## config.mk

```make
export PLATFORM = ihp-sg13g2
export DESIGN_NAME = reg_file
export DESIGN_NICKNAME = d
export VERILOG_FILES = /design/src/rtl/reg_file_pkg.sv /design/src/rtl/reg_file_rdport.sv /design/src/rtl/reg_file.sv
export SDC_FILE = /design/constraint.sdc
export NUM_CORES = 2
export LEC_CHECK = 0
export BUFFER_PORTS_ARGS = -buffer_cell sg13g2_buf_4
export CAP_MARGIN = 20
export CORE_MARGIN = 35
export CORE_UTILIZATION = 50
export DETAILED_ROUTE_END_ITERATION = 12
export GPL_ROUTABILITY_DRIVEN = 0
export PLACE_DENSITY_LB_ADDON = 0.2
export REMOVE_ABC_BUFFERS = 1
export SLEW_MARGIN = 10
export SYNTH_ARGS = -nofsm -noshare
export SYNTH_HDL_FRONTEND = slang
export SYNTH_SLANG_ARGS = --single-unit
export TNS_END_PERCENT = 100
```

## constraint.sdc

```tcl
create_clock -name CLK -period 1.4 [get_ports CLK]
set_clock_uncertainty 0.05 [all_clocks]
set_input_delay 0.14 -clock CLK [delete_from_list [all_inputs] [get_ports CLK]]
set_output_delay 0.14 -clock CLK [all_outputs]
set_load 0.05 [all_outputs]
```

## src/rtl/reg_file_pkg.sv

```systemverilog
// Shared sizing and types for the integer register file.
// Defaults: 32 registers of 32 bits, addressed with 5 bits.
package reg_file_pkg;

  localparam int XLEN_DEF  = 32;
  localparam int NREGS_DEF = 32;
  localparam int ADDR_W    = $clog2(NREGS_DEF);

  typedef logic [XLEN_DEF-1:0] word_t;
  typedef logic [ADDR_W-1:0]   regAddr_t;

endpackage

```

## src/rtl/reg_file_rdport.sv

```systemverilog
// One combinational read port: address mux with x0 forced to zero.
// Optional same-cycle write forwarding when REG_FILE_BYPASS_EN is defined.
module reg_file_rdport
  import reg_file_pkg::*;
#(
  parameter int XLEN   = XLEN_DEF,
  parameter int NREGS  = NREGS_DEF,
  parameter int ADDR_W = $clog2(NREGS)
) (
  input  logic [NREGS-1:0][XLEN-1:0] regs,
  input  logic [ADDR_W-1:0]          addr,
`ifdef REG_FILE_BYPASS_EN
  input  logic                       wrEn,
  input  logic [ADDR_W-1:0]          wrAddr,
  input  logic [XLEN-1:0]            wrData,
`endif
  output logic [XLEN-1:0]            data
);

  always_comb begin
    data = '0;
    if (addr != '0) begin
      data = regs[addr];
`ifdef REG_FILE_BYPASS_EN
      // wrEn already folds in reset and the x0 exclusion
      if (wrEn && (wrAddr == addr)) begin
        data = wrData;
      end
`endif
    end
  end

endmodule

```

## src/rtl/reg_file.sv

```systemverilog
// NREGS x XLEN register file: one write port, two combinational read ports.
// Define REG_FILE_BYPASS_EN to forward the in-flight write to the read ports.
module reg_file
  import reg_file_pkg::*;
#(
  parameter int XLEN   = XLEN_DEF,
  parameter int NREGS  = NREGS_DEF,
  parameter int ADDR_W = $clog2(NREGS)
) (
  input  logic              CLK,
  input  logic              RST_N,
  input  logic              RegWEn,
  input  logic [ADDR_W-1:0] AddrD,
  input  logic [XLEN-1:0]   DataD,
  input  logic [ADDR_W-1:0] AddrA,
  input  logic [ADDR_W-1:0] AddrB,
  output logic [XLEN-1:0]   DataA,
  output logic [XLEN-1:0]   DataB
);

  logic [NREGS-1:0][XLEN-1:0] regs;
  logic                       wrValid;

  // x0 is never written, so its storage stays at the reset value of zero
  assign wrValid = RST_N && RegWEn && (AddrD != '0);

  always_ff @(posedge CLK) begin
    if (!RST_N) begin
      regs <= '0;
    end else if (wrValid) begin
      regs[AddrD] <= DataD;
    end
  end

  reg_file_rdport #(
    .XLEN   (XLEN),
    .NREGS  (NREGS),
    .ADDR_W (ADDR_W)
  ) uPortA (
    .regs   (regs),
    .addr   (AddrA),
`ifdef REG_FILE_BYPASS_EN
    .wrEn   (wrValid),
    .wrAddr (AddrD),
    .wrData (DataD),
`endif
    .data   (DataA)
  );

  reg_file_rdport #(
    .XLEN   (XLEN),
    .NREGS  (NREGS),
    .ADDR_W (ADDR_W)
  ) uPortB (
    .regs   (regs),
    .addr   (AddrB),
`ifdef REG_FILE_BYPASS_EN
    .wrEn   (wrValid),
    .wrAddr (AddrD),
    .wrData (DataD),
`endif
    .data   (DataB)
  );

endmodule

```

Yosys cells after proc, flatten, opt, wreduce, memory -nomap -nowiden:

Index checks and enable logic that the tools add are counted.

* magnitude comparators: 4
* muxes and demuxes: 9
* reduce and logical (&&, ||, !) cells: 6

Operators by type and width (count)
* $bwmux 1024: 1
* $bmux 32 s5: 2
* $demux 32 s5: 1
* $mux 32: 5
* $lt 5x6->1 const B: 3
* $reduce_bool 5->1: 3
* $ge 5x1->1 const B: 1
* $logic_and 1x1->1: 3

* register bits after elaboration: 1024
* input bits: 50

Depth between registers and ports, before layout:

* depth in word-level cells: 5
* depth in mapped cells: 10
* mapped depth without buffers: 5

By module:

From an unflattened synthesis, not the netlist that was laid out.

* cell total of the unflattened synthesis: 4775
* area total of the unflattened synthesis: 111818.8 um2

By module, submodules not included
* reg_file: times used 1, cells each 3511, area an instance 81296.0 um2, sequential area each 48596.9 um2
* reg_file_rdport: times used 2, cells each 632, area an instance 15261.4 um2, sequential area each 0.0 um2

Worst setup path before layout:

No wires, ideal clock.

* path kind: input to output
* from: input AddrB[1]
* to: output DataB[31]
* data arrival time: 1.335 ns
* data required time: 1.210 ns
* slack: -0.125 ns
* cell stages on the path: 7
* buffers on the path: 5
* cells stage by stage: buf_4 buf_8 buf_4 buf_8 buf_4 o21ai_1 a221oi_1

* word-level cells in the longest chain between the ends: 3
* elaborated cells between the ends (all ways): 4

RTL lines
* start: declaration: RTL line reg_file.sv:16 `input logic [ADDR_W-1:0] AddrB,`
* $bmux 32 s5: RTL line reg_file_rdport.sv:23 `data = regs[addr];`
* $mux 32 (not written as such): RTL line reg_file_rdport.sv:23
* $mux 32 (*): RTL line reg_file_rdport.sv:22 `if (addr != '0) begin`
* end: declaration: RTL line reg_file.sv:18 `output logic [XLEN-1:0] DataB`

Every way passes the cells marked *; elsewhere a longest branch is shown, timed or not. The select of a mux whose other input is x is not followed.

Worst setup path after layout:

* from: register regs[253] (netlist bit)
* to: output DataB[29]

* word-level cells in the longest chain between the ends: 3

RTL lines
* start: declaration: RTL line reg_file.sv:21 `logic [NREGS-1:0][XLEN-1:0] regs;`
* start signal: indexed assignment: RTL line reg_file.sv:31 `regs[AddrD] <= DataD;`
* $bmux 32 s5: RTL line reg_file_rdport.sv:23
* $mux 32 (not written as such): RTL line reg_file_rdport.sv:23
* $mux 32: RTL line reg_file_rdport.sv:22

Every way passes these cells. The select of a mux whose other input is x is not followed.

==> impl_results.md <==
* Vias in the first global route at 43245
* Worst slew margin at 0.8837
* DR vias at between 40000 and 50000
* Pin count of the biggest net entering global routing at 17
* Final #Nets at approximately 6600
* Via density at around 6.3
* Violated checks: max-fanout violations, negative setup slack
* Layout cell share with drive strength beyond 1 at 0.1687
* Fin cells at 6540
* Critical path origin: regs[253]
* Fin crit share at 1.202
* GRT Util Overall at 0.1101
* Largest Register: regs
* Final-report hold violation count at 0
* Slew @ Worst Pin at roughly 0.29 ns
* Mapped Area at 0.1083 mm2
* CTS buffer count at 173
* Core Box Area at 0.2145 mm2
* Worst hold path class: in2reg
* Clock slew at reported path FFs at 0.02 ns
* Main combinational cell family by area after synthesis: multiplexers
* N_taps at 0
* Worst-path cell chain: mux4_1, nand2_2, nand4_1, buf_1, nor2_1, a221oi_1, buf_2, buf_8
* XOR/XNOR Fraction of Synth Area at 0
* Top cell type's share of synthesized area at 0.4486
* Status: complete, but fails checks
* Slowest stage delay, CP at around 0.20 ns
* CP Data Required Time at 1.21 ns
* Setup Crit Path Kind: reg2out
* Worst Slack Setup Final at -0.2831 ns
* Initial DRT Pass Iterations at 5
* Avg Synthesized Cell Area at 23.12 um2
* Combinational power share at 0.073
* Ports at 114
* Worst Setup End Kind: output port
* Largest regs: regs (992)
* Sequential share of power at 0.541
* MaxCap Viol Count at 0
* Port Buffers at 113
* CP delay by family, top: buffers and inverters
* Clock Sinks at roughly 990
* Area leader, netlist: dfrbpq_1
* Final Setup Violations at 64
* Syn Inst Count at approximately 4700
* # rows at 122
* Internal power at 59.81 mW
* NetSw at approximately 12 mW
* Metal2 WL at 129800 um
* Metal4 Wirelength at 6761 um
* Routed WL per cell at 38.37 um
* # diodes at 0
* Hold Startpoint: RST_N
* Seq/Total Area, Yosys at 0.4486
* CP max FO at 3
* Crit-path slowest cell: mux4_1
* Ys Warns at 1
* Detailed-route DRC error count at 0
* Total design power at 71.48 mW
* Leakage at 6049 nW
* Simple-gate area share of the yosys netlist at 0.09988
* Dpl cells at 6256
* Routed Antenna Nets at 0
* Chip height at 535.5 um
* Insertion delay to the later sink of the worst-skew pair at between 0.4 and 0.5 ns
* HPWL Detailed at between 150000 and 200000 um
* Clk network pwr share at 0.387
* VDD IR-drop max at 0.01464 V
* Final worst path period need at 1.683 ns
* Worst R2R Start: regs[366]
* First-pass GRT wire length at 363000 um
* CTS tree: built
* Bufs and invs on worst path at 3
* Pwr/cell area at 525.2 mW/mm2
* Area grow syn2layout at 25.62%
* Multiplexer share of the synthesized area at 0.3636
* Pre-CTS WS at -0.5379 ns
* Fmax at 594.1 MHz
* Number of flip-flops in the largest register at 992
* Max-fanout violation count at 1
* Initial Util at 0.5051
* Setup TNS at -9.289 ns
* FILL cells at slightly below 10000
* GR Overflow Total at 0
* Main synth FF type: dfrbpq_1
* Final Slew Violations at 0
* Compound-gate portion of the synthesized area at 0.02391
* Startpoint Class: flip-flop
* Initial DRC count at 2206
* Synth area leaders: dfrbpq_1, mux2_1, mux4_1
* Initial antenna violation count at 1
* Deepest clock path buffer count at 4
* Die width at 535.5 um
* Arrival time worst endpoint at 1.49 ns
* WL final at 250900 um
* Distinct cells, synth at 31
* RSZ-0062 raised after global routing: true
* Final core occ at 0.6345
* Die ar. at 0.2868 mm2
* Yosys reg bits at 992
* H-tree levels at 5
* Root Driver: buf_16
* Switching Fraction at 0.1633
* Metal3 routed WL at approximately 110000 um
-- path summary, 6_finish.rpt --
| check | end | slack [ns] | depth (start not counted) |
|---|---|---|---|
| hold reg to reg | regs[495] | 0.35 | 2 |
| setup / recovery | DataB[29] | -0.28 | 8 |
| hold / removal | regs[171] | 0.04 | 3 |
| setup reg to reg | regs[366] | 0.70 | 4 |
-- synth_stat cells (all sizes together), types with 22 or more instances --
master  count
a221oi     59
nand2b     22
a21oi      49
nor2       50
mux2     1157
o21ai      58
a22oi      68
inv        38
nor2b      49
and2      996
mux4      483
dfrbpq    992
nand2      61
buf       572
-- cells by family (layout without fill, tap and decap cells) --
group / after synthesis / in the layout
buffers and inverters: 610 / 1473
muxes: 1640 / 1640
DFF: 992 / 992
and+or+nand+nor: 1207 / 1207
AOI/OAI and AO/OA: 236 / 236
other: 1 / 992
-- cell usage in the layout (no fill, tap or decap), types with 59 or more instances in the layout --
cell	instances
buf_1	562
buf_2	164
and2_1	996
dfrbpq_1	787
tiehi	992
a221oi_1	59
buf_8	265
buf_4	139
buf_16	273
mux4_1	483
a22oi_1	68
dfrbpq_2	205
mux2_1	1136
-- layer usage --
metal / track usage / part of all wire
Metal5: 0 / 0.00041
Metal4: 0.003012 / 0.027
Metal3: 0.1837 / 0.46
Metal2: 0.2605 / 0.52
-- worst register-to-register path: cells and delay by family (launching register included) --
| family | cells | stage delay [ns] |
|---|---|---|
| multiplexers | 1 | 0.11 |
| buffers and inverters | 2 | 0.15 |
| flip-flops | 1 | 0.20 |
| AND/OR/NAND/NOR | 1 | 0.08 |
-- layout make-up --
class,count,area [um2],area share
clock buffers,177,8029,0.05899
flip-flops and latches,992,48970,0.3598
tie cells,992,7200,0.05290
inverters,38,206.8,0.001520
repair buffers,1258,18710,0.1375
multi-input cells,3083,52980,0.3893
-- metrics by stage --
step                hold WS, ns  cell area [um2]
floorplan                0.1765           108800
global placement         0.3363           125700
finish                  0.03727           136100
CTS                     0.04159           135800
detailed placement       0.3371           125800
global route            0.04728           136100
-- repair_timing --
| action | CTS | global route |
|---|---|---|
| hold buffers | 33 | 0 |
| setup endpoints to repair | 64 | 69 |
| pin swaps | 84 | 49 |
| endpoints found under the hold margin | 287 | 0 |
| setup buffers | 68 | 13 |
| gates resized for setup | 268 | 77 |
-- power groups by stage --
| stage | combinational [mW] | clock [mW] | sequential, mW |
|---|---|---|---|
| finish | 5.21 | 27.6 | 38.6 |
| global placement | 4.97 | 0 | 38.9 |
| floorplan | 2.25 | 0 | 38.9 |
| CTS | 5.15 | 27.7 | 38.6 |
| detailed placement | 5.00 | 0 | 38.9 |
| global route | 5.51 | 28.8 | 38.6 |
No activity file was read; power rests on OpenSTA's default activity.
